===== src/rtl/arb_mux4_pkg.sv =====
// Shared types and constants for the four-channel round-robin arbiter/mux.
// Used by arb_mux4, its handshake interface and the rr_pick4 picker.
package arb_mux4_pkg;

  localparam int NCH  = 4;
  localparam int SELW = 2;

  typedef logic [SELW-1:0] chan_t;

  typedef enum logic {
    EMPTY = 1'b0,
    FULL  = 1'b1
  } state_t;

  // Channel index arithmetic wraps naturally at NCH because chan_t is SELW bits wide.
  function automatic chan_t next_chan(input chan_t c);
    return chan_t'(c + chan_t'(1));
  endfunction

endpackage


===== src/rtl/arb_mux4_if.sv =====
// Handshake bundle for arb_mux4: four upstream valid/ready channels plus the
// registered downstream word. The slave modport is the arbiter's view.
interface arb_mux4_if #(parameter int N = 4) ();
  import arb_mux4_pkg::*;

  logic [NCH-1:0] in_valid;
  logic [NCH-1:0] in_ready;
  logic [N-1:0]   in0;
  logic [N-1:0]   in1;
  logic [N-1:0]   in2;
  logic [N-1:0]   in3;
  logic           out_valid;
  logic           out_ready;
  logic [N-1:0]   out_data;
  chan_t          out_sel;

  modport slave (
    input  in_valid, in0, in1, in2, in3, out_ready,
    output in_ready, out_valid, out_data, out_sel
  );

  modport master (
    output in_valid, in0, in1, in2, in3, out_ready,
    input  in_ready, out_valid, out_data, out_sel
  );

endinterface


===== src/rtl/arb_mux4_rr_pick4.sv =====
// Combinational round-robin picker: first valid channel at or after ptr,
// wrapping modulo four.
module rr_pick4
  import arb_mux4_pkg::*;
(
  input  logic [NCH-1:0] i_in_valid,
  input  chan_t          i_ptr,
  output logic           o_gnt_any,
  output chan_t          o_gnt_idx
);

  // Scan from the farthest offset back to ptr so the nearest valid channel wins.
  always_comb begin
    chan_t w_cand;
    o_gnt_any = |i_in_valid;
    o_gnt_idx = i_ptr;
    w_cand    = i_ptr;
    for (int off = NCH - 1; off >= 0; off--) begin
      w_cand = chan_t'(i_ptr + chan_t'(off));
      if (i_in_valid[w_cand]) begin
        o_gnt_idx = w_cand;
      end
    end
  end

endmodule


===== src/rtl/arb_mux4.sv =====
// Four-channel round-robin arbiter feeding a single registered output word.
// Define ARB_LOCK_EN to add the lock input that holds the grant on the last winner.
module arb_mux4
  import arb_mux4_pkg::*;
#(
  parameter int N = 4
) (
  input  logic clk,
  input  logic rst_n,
`ifdef ARB_LOCK_EN
  input  logic lock,
`endif
  arb_mux4_if.slave bus
);

  state_t         r_state;
  state_t         w_nextState;
  chan_t          r_ptr;
  chan_t          r_outSel;
  logic [N-1:0]   r_outData;
  logic [N-1:0]   w_muxData;
  logic           w_loadOk;
  logic           w_pickAny;
  chan_t          w_pickIdx;
  chan_t          w_gntIdx;
  logic           w_grant;

  // rst_n gates loading so no channel sees in_ready while reset is held.
  assign w_loadOk = rst_n & ((r_state == EMPTY) | bus.out_ready);
  assign w_grant  = w_loadOk & w_pickAny;

  rr_pick4 u_pick (
    .i_in_valid (bus.in_valid),
    .i_ptr      (r_ptr),
    .o_gnt_any  (w_pickAny),
    .o_gnt_idx  (w_pickIdx)
  );

`ifdef ARB_LOCK_EN
  chan_t r_lastG;

  assign w_gntIdx = (lock && bus.in_valid[r_lastG]) ? r_lastG : w_pickIdx;

  always_ff @(posedge clk or negedge rst_n) begin
    if (!rst_n) begin
      r_lastG <= '0;
    end else if (w_grant) begin
      r_lastG <= w_gntIdx;
    end
  end
`else
  assign w_gntIdx = w_pickIdx;
`endif

  always_comb begin
    bus.in_ready = '0;
    if (w_grant) begin
      bus.in_ready[w_gntIdx] = 1'b1;
    end
  end

  always_comb begin
    w_muxData = bus.in0;
    case (w_gntIdx)
      2'd0:    w_muxData = bus.in0;
      2'd1:    w_muxData = bus.in1;
      2'd2:    w_muxData = bus.in2;
      2'd3:    w_muxData = bus.in3;
      default: w_muxData = bus.in0;
    endcase
  end

  // A grant always refills the register, even while the old word drains.
  always_comb begin
    w_nextState = r_state;
    if (w_grant) begin
      w_nextState = FULL;
    end else if (bus.out_ready) begin
      w_nextState = EMPTY;
    end
  end

  always_ff @(posedge clk or negedge rst_n) begin
    if (!rst_n) begin
      r_state <= EMPTY;
    end else begin
      r_state <= w_nextState;
    end
  end

  always_ff @(posedge clk or negedge rst_n) begin
    if (!rst_n) begin
      r_outData <= '0;
      r_outSel  <= '0;
      r_ptr     <= '0;
    end else if (w_grant) begin
      r_outData <= w_muxData;
      r_outSel  <= w_gntIdx;
      r_ptr     <= next_chan(w_gntIdx);
    end
  end

  assign bus.out_valid = (r_state == FULL);
  assign bus.out_data  = r_outData;
  assign bus.out_sel   = r_outSel;

endmodule


===== src/flat_wrapper.sv =====
// flat-port wrapper written by rule: the top's interface ports become plain ports
module arb_mux4_flat import arb_mux4_pkg::*;
#(
  parameter int N = 4
)
  (clk, rst_n, bus_in_valid, bus_in0, bus_in1, bus_in2, bus_in3, bus_out_ready, bus_in_ready, bus_out_valid, bus_out_data, bus_out_sel);
  arb_mux4_if #(.N(N)) bus_i ();
  input  logic clk;
  input  logic rst_n;
  input wire logic [$bits(bus_i.in_valid)-1:0] bus_in_valid;
  input wire logic [$bits(bus_i.in0)-1:0] bus_in0;
  input wire logic [$bits(bus_i.in1)-1:0] bus_in1;
  input wire logic [$bits(bus_i.in2)-1:0] bus_in2;
  input wire logic [$bits(bus_i.in3)-1:0] bus_in3;
  input wire logic [$bits(bus_i.out_ready)-1:0] bus_out_ready;
  output wire logic [$bits(bus_i.in_ready)-1:0] bus_in_ready;
  output wire logic [$bits(bus_i.out_valid)-1:0] bus_out_valid;
  output wire logic [$bits(bus_i.out_data)-1:0] bus_out_data;
  output wire logic [$bits(bus_i.out_sel)-1:0] bus_out_sel;
  assign bus_i.in_valid = bus_in_valid;
  assign bus_i.in0 = bus_in0;
  assign bus_i.in1 = bus_in1;
  assign bus_i.in2 = bus_in2;
  assign bus_i.in3 = bus_in3;
  assign bus_i.out_ready = bus_out_ready;
  assign bus_in_ready = bus_i.in_ready;
  assign bus_out_valid = bus_i.out_valid;
  assign bus_out_data = bus_i.out_data;
  assign bus_out_sel = bus_i.out_sel;
  arb_mux4 #(.N(N)) u_core (.clk(clk), .rst_n(rst_n), .bus(bus_i));
endmodule

===== config.mk =====
export PLATFORM = asap7
export DESIGN_NAME = arb_mux4_flat
export DESIGN_NICKNAME = d
export VERILOG_FILES = /design/src/rtl/arb_mux4_pkg.sv /design/src/rtl/arb_mux4_if.sv /design/src/rtl/arb_mux4_rr_pick4.sv /design/src/rtl/arb_mux4.sv /design/src/flat_wrapper.sv
export SDC_FILE = /design/constraint.sdc
export NUM_CORES = 1
export LEC_CHECK = 0
export BUFFER_PORTS_ARGS = -buffer_cell BUFx2_ASAP7_75t_R
export CORE_UTILIZATION = 43
export CORNER = WC
export DETAILED_ROUTE_END_ITERATION = 16
export PLACE_DENSITY = 0.76
export SLEW_MARGIN = 20
export SYNTH_ARGS = -nofsm -noshare
export SYNTH_HDL_FRONTEND = slang
export SYNTH_SLANG_ARGS = --single-unit

===== constraint.sdc =====
# times in ps, capacitances in fF
create_clock -name clk -period 400 [get_ports clk]
set_clock_uncertainty 20 [all_clocks]
set_input_delay 60 -clock clk [delete_from_list [all_inputs] [get_ports clk]]
set_output_delay 60 -clock clk [all_outputs]
set_load 2 [all_outputs]

Word level (Yosys, flattened, before mapping)
Cells that the tools add are included.
{"block": "totals", "register_bits": 9, "input_bits": 23, "output_inout_bits": 11, "elab_cells": 43}
{"block": "op_classes", "addsub": 4, "n_lt_le_gt_ge": 6, "n_eq_ne": 3, "muxes": 18, "bitwise_logic": 4, "n_reduce_logical": 4}
{"operator": "one-hot mux 4 bit (4 select lines)", "n": 1}
{"operator": "< comparator 2 x 3 -> 1 bit, second input constant", "n": 5}
{"operator": "binary-select mux 1 bit (select 2 bit)", "n": 4}
{"operator": "2-to-1 mux 2 bit", "n": 4}
{"operator": "2-to-1 mux 1 bit", "n": 7}
{"operator": "adder 2 x 1 -> 2 bit, second input constant", "n": 2}
{"operator": "adder 2 bit, second input constant", "n": 2}
{"operator": "equality test 2 bit, second input constant", "n": 2}
{"operator": "2-to-1 mux 4 bit", "n": 1}
{"operator": "OR reduction 4 bit", "n": 1}
{"operator": "AND 1 bit", "n": 2}
{"operator": "demux 1 bit (select 2 bit)", "n": 1}
{"operator": "equality test 2 x 1 -> 1 bit, second input constant", "n": 1}
{"operator": ">= comparator 2 x 1 -> 1 bit, second input constant", "n": 1}
{"operator": "logical NOT 2 bit", "n": 1}
{"operator": "nonzero test 2 bit", "n": 1}
{"operator": "logical AND 1 bit", "n": 1}
{"operator": "NOT 1 bit", "n": 1}
{"operator": "bitwise OR 1 bit", "n": 1}

Depth between registers and ports, before layout
Gate-level depths: netlist of the first run.
{"block": "depth", "word_depth": 12, "mapped_depth": 8, "mapped_depth_nobuf": 6}

By module
A second synthesis of the first run with hierarchy kept.
{"block": "unflattened", "hier_cells": 83, "hier_area_um2": 11.649}
{"module": "arb_mux4", "n_inst": 1, "cells_per_inst": 65, "area_per_inst_um2": 10.031, "seq_area_each_um2": 3.412}
{"module": "rr_pick4", "n_inst": 1, "cells_per_inst": 18, "area_per_inst_um2": 1.618, "seq_area_each_um2": 0.000}

Worst setup path before layout of the first run
No wires, ideal clock.
{"block": "synth_path", "path_type": "reg-to-reg", "from": "reg u_core.r_ptr[1]", "to": "reg u_core.r_outData[0] (netlist: u_core.bus.out_data[0])", "setup_time_ps": 39.8, "arrival_ps": 359.4, "required_ps": 340.2, "slack_ps": -19.1, "path_stages_with_launch": 8, "n_path_buf": 2, "synth_period_minus_slack_ps": 419.1, "path_cell_list": "DFFASRHQNx1 OR3x1 OA31x2 AO21x1 BUFx3 BUFx6f OA211x2 AOI211x1"}
{"block": "synth_via", "elab_chain_cells": 9, "word_cells_on_any_way": 20, "classes_between": "add/sub (3); eq/ne (3); mux (13); reduce/logical (1)"}
{"element": "start: declaration", "line": "arb_mux4.sv:18", "source": "chan_t r_ptr;"}
{"element": "start signal: assignment", "line": "arb_mux4.sv:99", "source": "r_ptr <= next_chan(w_gntIdx);"}
{"element": "adder 2 bit", "line": "arb_mux4_rr_pick4.sv:19", "source": "w_cand = chan_t'(i_ptr + chan_t'(off));"}
{"element": "binary-select mux 1 bit (select 2 bit)", "line": "arb_mux4_rr_pick4.sv:20", "source": "if (i_in_valid[w_cand]) begin"}
{"element": "2-to-1 mux 1 bit (implied by the code)", "line": "arb_mux4_rr_pick4.sv:20"}
{"element": "2-to-1 mux 2 bit (3 in series)", "line": "arb_mux4_rr_pick4.sv:20"}
{"element": "2-to-1 mux 2 bit (*)", "line": "arb_mux4_rr_pick4.sv:20"}
{"element": "equality test 2 bit, or another cell as far along", "line": "arb_mux4.sv:64", "source": "case (w_gntIdx)"}
{"element": "one-hot mux 4 bit (4 select lines) (*)", "line": "arb_mux4.sv:64"}
{"element": "end signal: assignment", "line": "arb_mux4.sv:97", "source": "r_outData <= w_muxData;"}
{"element": "end: declaration", "line": "arb_mux4.sv:20", "source": "logic [N-1:0] r_outData;"}
Every way passes the cells marked *; elsewhere a longest branch is shown, timed or not. The select of a mux whose other input is x is not followed.
A chain may end at the register's enable or synchronous reset.

Final worst setup path of the first run
{"block": "layout_path", "from": "reg u_core.r_ptr[1]", "to": "out bus_in_ready[2]"}
{"block": "layout_via", "elab_chain_cells": 12, "word_cells_on_any_way": 21, "classes_between": "add/sub (3); order compare (2); mux (15); reduce/logical (1)"}
{"element": "adder 2 bit", "line": "arb_mux4_rr_pick4.sv:19"}
{"element": "binary-select mux 1 bit (select 2 bit)", "line": "arb_mux4_rr_pick4.sv:20"}
{"element": "2-to-1 mux 1 bit (implied by the code)", "line": "arb_mux4_rr_pick4.sv:20"}
{"element": "2-to-1 mux 2 bit (3 in series)", "line": "arb_mux4_rr_pick4.sv:20"}
{"element": "2-to-1 mux 2 bit (*)", "line": "arb_mux4_rr_pick4.sv:20"}
{"element": "< comparator 2 x 3 -> 1 bit (implied by the code) / >= comparator 2 x 1 -> 1 bit (equally long branches)", "line": "arb_mux4.sv:58", "source": "bus.in_ready[w_gntIdx] = 1'b1;"}
{"element": "logical AND 1 bit (implied by the code)", "line": "arb_mux4.sv:58"}
{"element": "2-to-1 mux 1 bit (implied by the code)", "line": "arb_mux4.sv:58"}
{"element": "demux 1 bit (select 2 bit) (*)", "line": "arb_mux4.sv:58"}
{"element": "2-to-1 mux 4 bit (*)", "line": "arb_mux4.sv:57", "source": "if (w_grant) begin"}
{"element": "end: declaration", "line": "flat_wrapper.sv:16", "source": "output wire logic [$bits(bus_i.in_ready)-1:0] bus_in_ready;"}
Marked as above.

==> results of run 1 <==
==> kinds of logic after synthesis <==
family	after synthesis	synth area share, %
other cells	1	0.426
buf+inv	18	9.08
xor+xnor	1	1.56
simple gates	21	19.1
compound gates	28	36.6
flops	9	33.2
==> power by group through the flow <==
stage | Sequential, mW | Combinational [mW] | Clock [mW]
after global placement | 0.0385 | 0.0679 | 0
after detailed placement | 0.0388 | 0.0686 | 0
after CTS | 0.0383 | 0.0908 | 0.0152
final | 0.0385 | 0.0970 | 0.0151
after floorplan | 0.0387 | 0.0477 | 0
after global routing | 0.0389 | 0.101 | 0.0160
==> metrics by stage <==
step	std cells	util, %	cell area, µm²	hold WS [ps]
2_1_floorplan	86	-	10.6	11.8
3_3_place_gp	161	65.8	14.7	70.5
3_5_place_dp	161	65.8	14.7	71.4
4_1_cts	175	74.2	16.6	10.2
5_1_grt	177	76.3	17.0	9.39
6_report	177	76.3	17.0	9.99
==> placed cells by master, fill, tap and decap left out <==
| cell type | instances |
|---|---|
| AND2x4 | 3 |
| OR3x1 | 1 |
| INVx2 | 1 |
| INVx1 | 15 |
| BUFx2 | 41 |
| OR4x1 | 1 |
| BUFx6f | 10 |
| OA211x2 | 4 |
| OA21x2 | 2 |
| OAI21x1 | 1 |
| BUFx12f | 1 |
| OR2x2 | 1 |
| AO22x1 | 3 |
| DFFASRHQNx1 | 9 |
| AND2x2 | 6 |
| BUFx3 | 7 |
| TIEHIx1 | 9 |
| XNOR2x2 | 1 |
| AND3x1 | 2 |
| AO21x1 | 5 |
| NAND2x1 | 3 |
| NAND2x2 | 3 |
| AOI211x1 | 8 |
| AO222x2 | 1 |
| OA31x2 | 1 |
| NOR2x2 | 1 |
| AOI21x1 | 3 |
==> sequential cells by signal (all words and copies together), names as in the netlist <==
name / count
u_core.bus.out_data: 4
u_core.r_ptr: 2
u_core.bus.out_valid: 1
u_core.bus.out_sel: 2
==> layer usage <==
| layer | vias to the layer above | wire length (µm) | global-route usage (%) |
|---|---|---|---|
| M1 | 387 | - | - |
| M4 | 17 | 29 | 2.32 |
| M6 | 0 | 0 | 0 |
| M2 | 505 | 97 | 15.0 |
| M3 | 74 | 136 | 14.1 |
| M5 | 0 | 14 | 2.89 |
| M7 | - | 0 | 0 |
==> critical path: stages, from the launching register on <==
cell and delay, ps:
DFFASRHQNx1 103, INVx2 24, AO22x1 42, AO222x2 76, BUFx3 36, AND3x1 25
BUFx3 30
==> timing repair <==
| item | in CTS | in global routing |
|---|---|---|
| cloned | 1 | 0 |
| setup endpoints to repair | 10 | 11 |
| gates resized for setup | 20 | 8 |
| pin swaps | 11 | 7 |
| hold endpoints to repair | 0 | 0 |
| setup buffers | 9 | 2 |
==> worst paths after layout <==
kind	cells after the start	endpoint	slack, ps
max in group asynchronous	2	u_core.bus.out_data[3]	328
hold reg to reg	1	u_core.bus.out_data[0]	70
min in group clk	3	u_core.bus.out_data[0]	20
hold / removal	2	u_core.bus.out_valid	10
setup / recovery	6	bus_in_ready[2]	-74
setup reg to reg	10	u_core.bus.out_data[1]	-61
==> cells in the mapped netlist (all sizes together), types with 2 or more instances <==
| master | number |
|---|---|
| DFFASRHQN | 9 |
| OA211 | 4 |
| BUF | 2 |
| NAND2 | 6 |
| AO21 | 5 |
| AND3 | 2 |
| INV | 16 |
| AO22 | 3 |
| AOI211 | 8 |
| AND2 | 9 |
| AOI21 | 3 |
| OA21 | 2 |
==> final cells by class <==
type	instances	area (µm²)
fillers	122	5.29
clock buffers	4	0.292
repair buffers	55	5.03
flip-flops and latches	9	3.41
tie cells	9	0.394
inverters	16	0.714
well taps	34	0.991
multi-input cells	50	6.18
==> summary.txt, run 1 <==
Synth
  – Main area contributors after synthesis: DFFASRHQNx1 33%, AOI211x1 14%, AND2x2 6.8%
  – Sequential share of the synthesized area: 33.2%
  – Post-synthesis cell type count: 23
  – Async SR Flop Fraction: between 90% and 100%
  – Share of the synthesized area in the top cell type: between 30% and 40%
  – Synth area leader: DFFASRHQNx1
  – Most used DFF post-synth: DFFASRHQNx1
  – YS warnings: 1
  – Synth Register Bits: 9
  – Mapped Area: 10.3 µm²
  – Avg Synthesized Cell Area: between 0.1 and 0.15 µm²
  – Cells after Synth: 78

Placement
  – I/O Buffers: 33
  – Worst slack, placed: -31.3 ps
  – Routability Congestion: 0.490
  – Detail Placement HPWL: 197 µm

Timing
  – Setup TNS: -628 ps
  – Setup ws final: -74.0 ps
  – FMAX: between 2000 and 2500 MHz
  – RSZ-0062 raised after global routing: true
  – Tmin final: 474 ps
  – Slew Limit Fails: 0
  – Fin. Hold Viols: 0
  – Setup-failing EPs final: 11
  – Ratio of final minimum period to clock period: 119%
  – Max-slew headroom: 77.7%
  – Worst slew pin tran: 71.3 ps

Clocking
  – Root Driver: BUFx2
  – Hold_buf cts: 0
  – CTS clk-pin slew, worst paths: 28 ps
  – Num CTS Buffers: 3
  – CTS tree: built
  – Total clock sinks: 9
  – Worst-Skew Late Latency: around 56 ps
  – CTS H-Tree Depth: 1
  – Clock Path Buffers: 2

Critical path
  – Arrival time worst endpoint: 394 ps
  – Crit start category: flip-flop
  – CP required: 320 ps
  – Crit path max fanout: 4
  – CP Capture Type: output port
  – Worst setup path start: u_core.r_ptr[1]
  – Crit Path Category: flip-flop to output port
  – Reg-to-reg startpoint: u_core.r_ptr[1]

Global route
  – GR Overflow Total: 0
  – GRT Resource Usage Total: under 10%
  – Vias in the first global route: between 900 and 1k
  – Largest net degree at the start of global routing: 10
  – First-pass GRT wire length: 436 µm

Floorplanning
  – Rows: 17
  – Horiz. Die Dim: 6.89 µm
  – I/O Pins: 34
  – Die area: 47.5 µm²
  – Core footprint: approximately 22 µm²
  – Initial core utilization: 46.1%
  – Die H: 6.89 µm

Route
  – Routed via count: 983
  – Initial drt markers: 2
  – Via density: approximately 5.6
  – DR WL/cell: ~1.6 µm
  – Final ANT Viol Nets: 0
  – Drt total wl: ~280 µm
  – Post-route DRC violation count: 0
  – First-pass detailed-route iteration total: 2

Power and ir drop
  – Peak supply drop: between 4 and 5 mV
  – Total power: ~0.15 mW
  – Internal power: 0.0949 mW
  – Pleak: 190 nW
  – Sw power: 0.0554 mW
  – Clock power frac: 10.0%
  – Pwr per Cell Area: about 9000 nW/µm²
  – Seq pwr share: 25.5%
  – Sw Ratio: 36.8%
  – Logic gate share of total power: approximately 64%

Finish
  – Nets: 167
  – # diodes: 0
  – Share of cells above drive strength 1: between 50% and 60%
  – Area growth, synth to finish: 65.5%

Job
  – # Max-Cap Violations: 0

Hold path
  – Worst Hold Class: input pin to asynchronous set/reset pin

Status
  – Failing checks: negative setup slack
  – Status: finished, violations left
No activity file was read; power rests on OpenSTA's default activity.
==> inputs of run 2 (changes only) <==
ABC_AREA = 1   (was unset)
CORE_ASPECT_RATIO = 1.1   (was unset)
CORE_UTILIZATION = 45   (was 43)
PLACE_DENSITY = 0.75   (was 0.76)
RECOVER_POWER = 25   (was unset)
==> run 2 against run 1 <==
Effect of this change: the flow still finishes with violations (negative setup slack); worst setup slack lost 100 ps; count of clock-buffer cells in the layout is the same; worst hold slack lost 3.8 ps; critical endpoint unchanged; largest power group unchanged; highest routed layer unchanged.
==> summary.txt, run 2 <==
Status
  – Status: finished, violations left (unchanged)
  – Failing checks: negative setup slack (unchanged)

Clocking
  – Worst-Skew Late Latency: 57 ps (was 56 ps)
  – CTS H-Tree Depth: 1 (unchanged)
  – CTS clk-pin slew, worst paths: 28 ps (about the same)
  – Num CTS Buffers: 3 (unchanged)
  – Root Driver: BUFx2 (unchanged)
  – Total clock sinks: 9 (unchanged)
  – CTS tree: built (unchanged)
  – Clock Path Buffers: 2 (unchanged)

Placement
  – Routability Congestion: 0.476 (was 0.490)
  – Placed cell count: 230 (was 161)
  – Detail Placement HPWL: 264 µm (was 197 µm)
  – Worst slack, placed: -121 ps (was -31.3 ps)
  – I/O Buffers: 33 (unchanged)

Synth
  – Compound-gate portion of the synthesized area: 27.2% (was 36.6%)
  – Top-count cell post-synth: INVx1 (unchanged)
  – Post-synthesis cell type count: 25 (was 23)
  – Synth Register Bits: 9 (unchanged)
  – Sequential share of the synthesized area: 24.3% (was 33.2%)
  – Simple-gate share of the synthesized area: 35.8% (was 19.1%)
  – Largest family of logic cells by synthesized area: simple AND/OR/NAND/NOR gates (was compound AO/OA/AOI/OAI gates)
  – YS warnings: 1 (unchanged)
  – XOR/XNOR Fraction of Synth Area: 1.14% (was 1.56%)
  – Cells after Synth: 124 (was 78)
  – Main area contributors after synthesis: DFFASRHQNx1 24%, OAI21x1 14%, NAND2x1 14% (was DFFASRHQNx1 33%, AOI211x1 14%, AND2x2 6.8%)
  – Mapped Area: 14.1 µm² (was 10.3 µm²)
  – Post-synthesis adder-cell area fraction: 0% (unchanged)
  – Avg Synthesized Cell Area: 0.113 µm² (was 0.132 µm²)
  – Synth area leader: DFFASRHQNx1 (unchanged)
  – Post-synth top cells: 24 x INVx1, 22 x NAND2x1, 17 x OAI21x1, 11 x NOR2x1 (was 16 x INVx1, 9 x DFFASRHQNx1, 8 x AND2x2, 8 x AOI211x1, 6 x NAND2x1)
  – Most used DFF post-synth: DFFASRHQNx1 (unchanged)
  – Share of the synthesized area in the top cell type: 24.3% (was 33.2%)
  – Async SR Flop Fraction: 100% (unchanged)

Finish
  – Most frequent cells in the layout: 58 x BUFx2, 24 x INVx1, 21 x NAND2x1 (was 41 x BUFx2, 15 x INVx1, 10 x BUFx6f)
  – Share of cells above drive strength 1: 45.3% (was 58.0%)
  – # diodes: 0 (unchanged)
  – Fin util: 71.8% (was 76.3%)
  – Commonest non-fill, non-tap cell in the layout: BUFx2 (unchanged)
  – Fillcell total: 182 (was 122)
  – Number of flip-flops in the largest register: 4 (unchanged)
  – Area growth, synth to finish: 53.2% (was 65.5%)
  – Final cell count without fillers: 243 (was 177)
  – Nets: 225 (was 167)

Critical path
  – Crit start category: flip-flop (unchanged)
  – CP required: 320 ps (about the same)
  – Crit Path Category: flip-flop to output port (unchanged)
  – CP most frequent cell: BUFx6f (was BUFx3)
  – R2R depth: 14 (was 10)
  – Worst-path cell with the longest stage delay: DFFASRHQNx1 (unchanged)
  – Crit path max fanout: 7 (was 4)
  – Critical path, cell by cell: BUFx3 -> BUFx6f -> OAI21x1 -> NOR2x1 -> INVx1 -> NAND2x1 -> OAI21x1 -> NAND2x2 -> BUFx6f -> NOR2x2 -> BUFx6f (was INVx2 -> AO22x1 -> AO222x2 -> BUFx3 -> AND3x1 -> BUFx3)
  – Arrival time worst endpoint: 494 ps (was 394 ps)
  – CP peak stage delay: 89 ps (was 103 ps)
  – CP Capture Type: output port (unchanged)

Route
  – Initial drt markers: 4 (was 2)
  – Routed via count: 1236 (was 983)
  – Drt total wl: 324 µm (was 278 µm)
  – Final ANT Viol Nets: 0 (unchanged)
  – Via density: 5.09 (was 5.55)
  – Post-route DRC violation count: 0 (unchanged)
  – First-pass detailed-route iteration total: 5 (was 2)
  – DR WL/cell: 1.33 µm (was 1.57 µm)

Timing
  – Setup-failing EPs final: 12 (was 11)
  – FMAX: 1740 MHz (was 2110 MHz)
  – Tmin final: 574 ps (was 474 ps)
  – Worst slew pin tran: 90.3 ps (was 71.3 ps)
  – Ratio of final minimum period to clock period: 143% (was 119%)
  – Slew Limit Fails: 0 (unchanged)
  – Max-slew headroom: 71.8% (was 77.7%)
  – Fin. Hold Viols: 0 (unchanged)
  – Setup ws final: -174 ps (was -74.0 ps)
  – RSZ-0062 raised after global routing: true (unchanged)

Global route
  – GR Overflow Total: 0 (unchanged)
  – Largest net degree at the start of global routing: 10 (unchanged)
  – Vias in the first global route: 1340 (was 983)
  – GRT Resource Usage Total: 7.51% (was 7.02%)
  – First-pass GRT wire length: 547 µm (was 436 µm)

Floorplanning
  – Core footprint: 30.0 µm² (was 22.3 µm²)
  – I/O Pins: 34 (unchanged)
  – Die area: 57.6 µm² (was 47.5 µm²)
  – Die H: 7.86 µm (was 6.89 µm)
  – Initial core utilization: 46.8% (was 46.1%)
  – Horiz. Die Dim: 7.33 µm (was 6.89 µm)
  – Rows: 21 (was 17)

Job
  – # Max-Cap Violations: 0 (unchanged)

Power and ir drop
  – Pwr per Cell Area: 15800 nW/µm² (was 8850 nW/µm²)
  – Pleak: 228 nW (was 190 nW)
  – Peak supply drop: 7.68 mV (was 4.50 mV)

Hold path
  – Worst Hold Class: input pin to asynchronous set/reset pin (unchanged)
run 2: cell types whose count changed in the layout (fill, tap and decap cells not counted), sizes merged, moves of 2 or more:
cell,before,now
AO21,5,2
AOI211,8,1
NOR2,1,12
AOI21,3,9
OAI22,0,2
NAND2,6,26
INV,16,26
AO22,3,0
OAI21,1,17
OA211,4,0
BUF,59,72
OA21,2,0
AND2,9,6
run 2: path summary, 6_finish.rpt:
check	startpoint	slack [ps]	endpoint
setup / recovery	u_core.r_ptr[0]	-174	bus_in_ready[2]
hold / removal	rst_n	6	u_core.bus.out_sel[0]
setup reg to reg	u_core.r_ptr[0]	-126	u_core.bus.out_data[3]
hold reg to reg	u_core.bus.out_sel[1]	70	u_core.bus.out_sel[1]
max in group asynchronous	rst_n	329	u_core.bus.out_data[1]
min in group clk	bus_in3[1]	13	u_core.bus.out_data[1]
run 2: critical path, delay by kind of cell, from the launching register on:
family	cells	cell delay (ps)
buffers and inverters	5	164
and+or+nand+nor	4	107
DFF	1	89
AOI/OAI and AO/OA	2	74
run 2: cells by family (layout without fill, tap and decap cells):
kind of cell,Yosys count,in the layout
and+or+nand+nor,52,52
buffers and inverters,29,98
xor gates and xnor gates,1,1
AOI/OAI and AO/OA,32,32
other,1,9
DFF,9,9
run 2: area by class of cell:
cell class	instances	area (µm²)	share of cell area, %
Multi-Input combinational cell	85	9.43	43.8
Tie cell	9	0.394	1.83
Tap cell	42	1.22	5.69
Clock buffer	4	0.292	1.35
Sequential cell	9	3.41	15.8
Inverter	26	1.21	5.62
Timing Repair Buffer	68	5.57	25.9
run 2: routing by layer:
metal / track usage (%) / wire, µm / up-vias
M7: 0 / 0 / -
M6: 0 / 0 / 0
M5: 0.981 / 5 / 0
M4: 3.61 / 31 / 10
M3: 17.6 / 184 / 56
M2: 13.9 / 103 / 641
M1: - / - / 529
run 2: timing repair:
action                                 in CTS  in global routing
setup buffers                               8                  3
setup endpoints to repair                  12                 12
hold buffers                                1                  0
pin swaps                                  11                 12
gates resized for setup                    19                  4
endpoints found under the hold margin       1                  0
run 2: power breakdown:
part / switching (mW) / internal [mW] / total, mW
registers: 0.00461 / 0.0343 / 0.0389
logic: 0.154 / 0.132 / 0.286
clock network: 0.00718 / 0.00786 / 0.0150
run 2: stage by stage:
step	total power, mW	area, µm²	setup TNS, ps	hold WS, ps
6_report	0.340	21.5	-1551	6.18
5_1_grt	0.356	21.5	-1748	6.68
4_1_cts	0.339	21.4	-1471	7.30
3_5_place_dp	0.289	20.0	-1245	62.2
3_3_place_gp	0.286	20.0	-1218	60.8
2_1_floorplan	0.224	14.6	-1204	11.8
==> inputs of run 3 (changes only) <==
SETUP_SLACK_MARGIN = 20.0   (was unset)
==> run 3 against run 2 <==
Effect of this change: count of clock-buffer cells in the layout stayed put; cell count unchanged; the flow still finishes with violations (negative setup slack); flip-flop and latch count unchanged; first-iteration DRC count is 25% lower; design area unchanged; highest routed layer unchanged; combinational power about the same.
==> summary.txt, run 3 (synthesis gave the netlist of run 2 again) <==
Critical path
  – Crit path max fanout: 7 (unchanged)
  – CP required: 320 ps (about the same)
  – Crit start category: flip-flop (unchanged)
  – Crit Path Category: flip-flop to output port (unchanged)
  – CP Capture Type: output port (unchanged)
  – Arrival time worst endpoint: 493 ps (was 494 ps)

Status
  – Status: finished, violations left (unchanged)
  – Failing checks: negative setup slack (unchanged)

Clocking
  – Clock Path Buffers: 2 (unchanged)
  – Num CTS Buffers: 3 (unchanged)
  – CTS clk-pin slew, worst paths: 28 ps (about the same)
  – Root Driver: BUFx2 (unchanged)
  – Worst-Skew Late Latency: 57 ps (about the same)
  – CTS H-Tree Depth: 1 (unchanged)
  – CTS tree: built (unchanged)
  – Total clock sinks: 9 (unchanged)

Route
  – First-pass detailed-route iteration total: 5 (unchanged)
  – Initial drt markers: 3 (was 4)
  – Drt total wl: 324 µm (unchanged)
  – Post-route DRC violation count: 0 (unchanged)
  – Routed via count: 1235 (was 1236)
  – Via density: 5.08 (was 5.09)
  – Final ANT Viol Nets: 0 (unchanged)
  – DR WL/cell: 1.33 µm (unchanged)

Timing
  – Max-slew headroom: 71.7% (was 71.8%)
  – Setup ws final: -173 ps (was -174 ps)
  – FMAX: 1740 MHz (about the same)
  – Setup-failing EPs final: 12 (unchanged)
  – Tmin final: 573 ps (was 574 ps)
  – Fin. Hold Viols: 0 (unchanged)
  – Fin Hold WS: 6.25 ps (was 6.18 ps)
  – Worst slew pin tran: 90.4 ps (was 90.3 ps)
  – RSZ-0062 raised after global routing: true (unchanged)
  – Slew Limit Fails: 0 (unchanged)
  – Setup TNS: -1547 ps (was -1551 ps)
  – Ratio of final minimum period to clock period: 143% (about the same)

Placement
  – Routability Congestion: 0.476 (unchanged)
  – Detail Placement HPWL: 264 µm (unchanged)
  – I/O Buffers: 33 (unchanged)
  – Worst slack, placed: -121 ps (unchanged)
  – Placed cell count: 230 (unchanged)
  – Placed inst area: 20.0 µm² (unchanged)

Finish
  – # diodes: 0 (unchanged)
  – Commonest non-fill, non-tap cell in the layout: BUFx2 (unchanged)
  – Nets: 225 (unchanged)
  – Number of flip-flops in the largest register: 4 (unchanged)
  – Most frequent cells in the layout: 58 x BUFx2, 24 x INVx1, 21 x NAND2x1 (unchanged)
  – Final cell count without fillers: 243 (unchanged)
  – Fin util: 71.8% (unchanged)
  – Area growth, synth to finish: 53.2% (unchanged)
  – Finished Cell Area: 21.5 µm² (unchanged)
  – Fillcell total: 182 (unchanged)
  – Share of cells above drive strength 1: 45.3% (unchanged)

Power and ir drop
  – Total power: 0.340 mW (about the same)
  – Peak supply drop: 7.68 mV (about the same)
  – Pwr per Cell Area: 15800 nW/µm² (about the same)
  – Pleak: 228 nW (unchanged)

Floorplanning
  – Die area: 57.6 µm² (unchanged)
  – Die H: 7.86 µm (unchanged)
  – Core footprint: 30.0 µm² (unchanged)
  – Horiz. Die Dim: 7.33 µm (unchanged)
  – I/O Pins: 34 (unchanged)
  – Rows: 21 (unchanged)
  – Initial core utilization: 46.8% (unchanged)

Global route
  – First-pass GRT wire length: 547 µm (unchanged)
  – Routing usage on M4: 3.61% (unchanged)
  – Vias in the first global route: 1340 (unchanged)
  – GR Overflow Total: 0 (unchanged)
  – Largest net degree at the start of global routing: 10 (unchanged)
  – GRT busiest layer: M3 (unchanged)
  – M3 usage: 17.6% (unchanged)
  – GRT Resource Usage Total: 7.51% (unchanged)
  – M2 usage: 13.9% (unchanged)

Job
  – # Max-Cap Violations: 0 (unchanged)

Hold path
  – Worst Hold Class: input pin to asynchronous set/reset pin (unchanged)
## run 3: cell counts in the layout (fill, tap and decap cells not counted)
No cell type changed its count.
## run 3: cell type report
type | instances | area, µm² | share of cell area, %
Sequential cell | 9 | 3.41 | 15.8
Multi-Input combinational cell | 85 | 9.43 | 43.8
Clock buffer | 4 | 0.292 | 1.35
Timing Repair Buffer | 68 | 5.57 | 25.9
Tie cell | 9 | 0.394 | 1.83
Inverter | 26 | 1.21 | 5.62
Tap cell | 42 | 1.22 | 5.69
## run 3: path summary, 6_finish.rpt
path                                  startpoint                endpoint  slack, ps  cells past startpoint
max                              u_core.r_ptr[0]         bus_in_ready[2]       -173                     11
min                                        rst_n   u_core.bus.out_sel[0]          6                      2
max reg2reg                      u_core.r_ptr[0]  u_core.bus.out_data[3]       -126                     14
min reg2reg                u_core.bus.out_sel[1]   u_core.bus.out_sel[1]         70                      1
max in group asynchronous                  rst_n  u_core.bus.out_data[1]        329                      2
min in group clk                      bus_in3[1]  u_core.bus.out_data[1]         13                      3
## run 3: layer usage
metal / routed length (µm) / part of all wire (%) / up-vias
M1: - / - / 529
M2: 103 / 32 / 636
M3: 184 / 57 / 60
M4: 31 / 9.6 / 10
M5: 5 / 1.5 / 0
M6: 0 / 0 / 0
M7: 0 / 0 / -
## run 3: where the power goes
part | leakage, nW | internal (mW) | switching (mW)
Combinational | 202 | 0.132 | 0.154
Sequential | 21.3 | 0.0343 | 0.00461
Clock | 3.77 | 0.00785 | 0.00717
## run 3: critical path, stage by stage (launching register included)
cell,delay [ps]
DFFASRHQNx1,89
BUFx3,43
BUFx6f,36
OAI21x1,39
NOR2x1,39
INVx1,23
NAND2x1,19
OAI21x1,35
NAND2x2,31
BUFx6f,34
NOR2x2,18
BUFx6f,27
## run 3: repair_timing
action,4_1_cts,5_1_grt
setup buffers,8,3
gates cloned,0,0
pin swaps,11,12
hold endpoints to repair,1,0
hold buffers,1,0
gates resized for setup,19,4
endpoints found under the setup margin,12,12
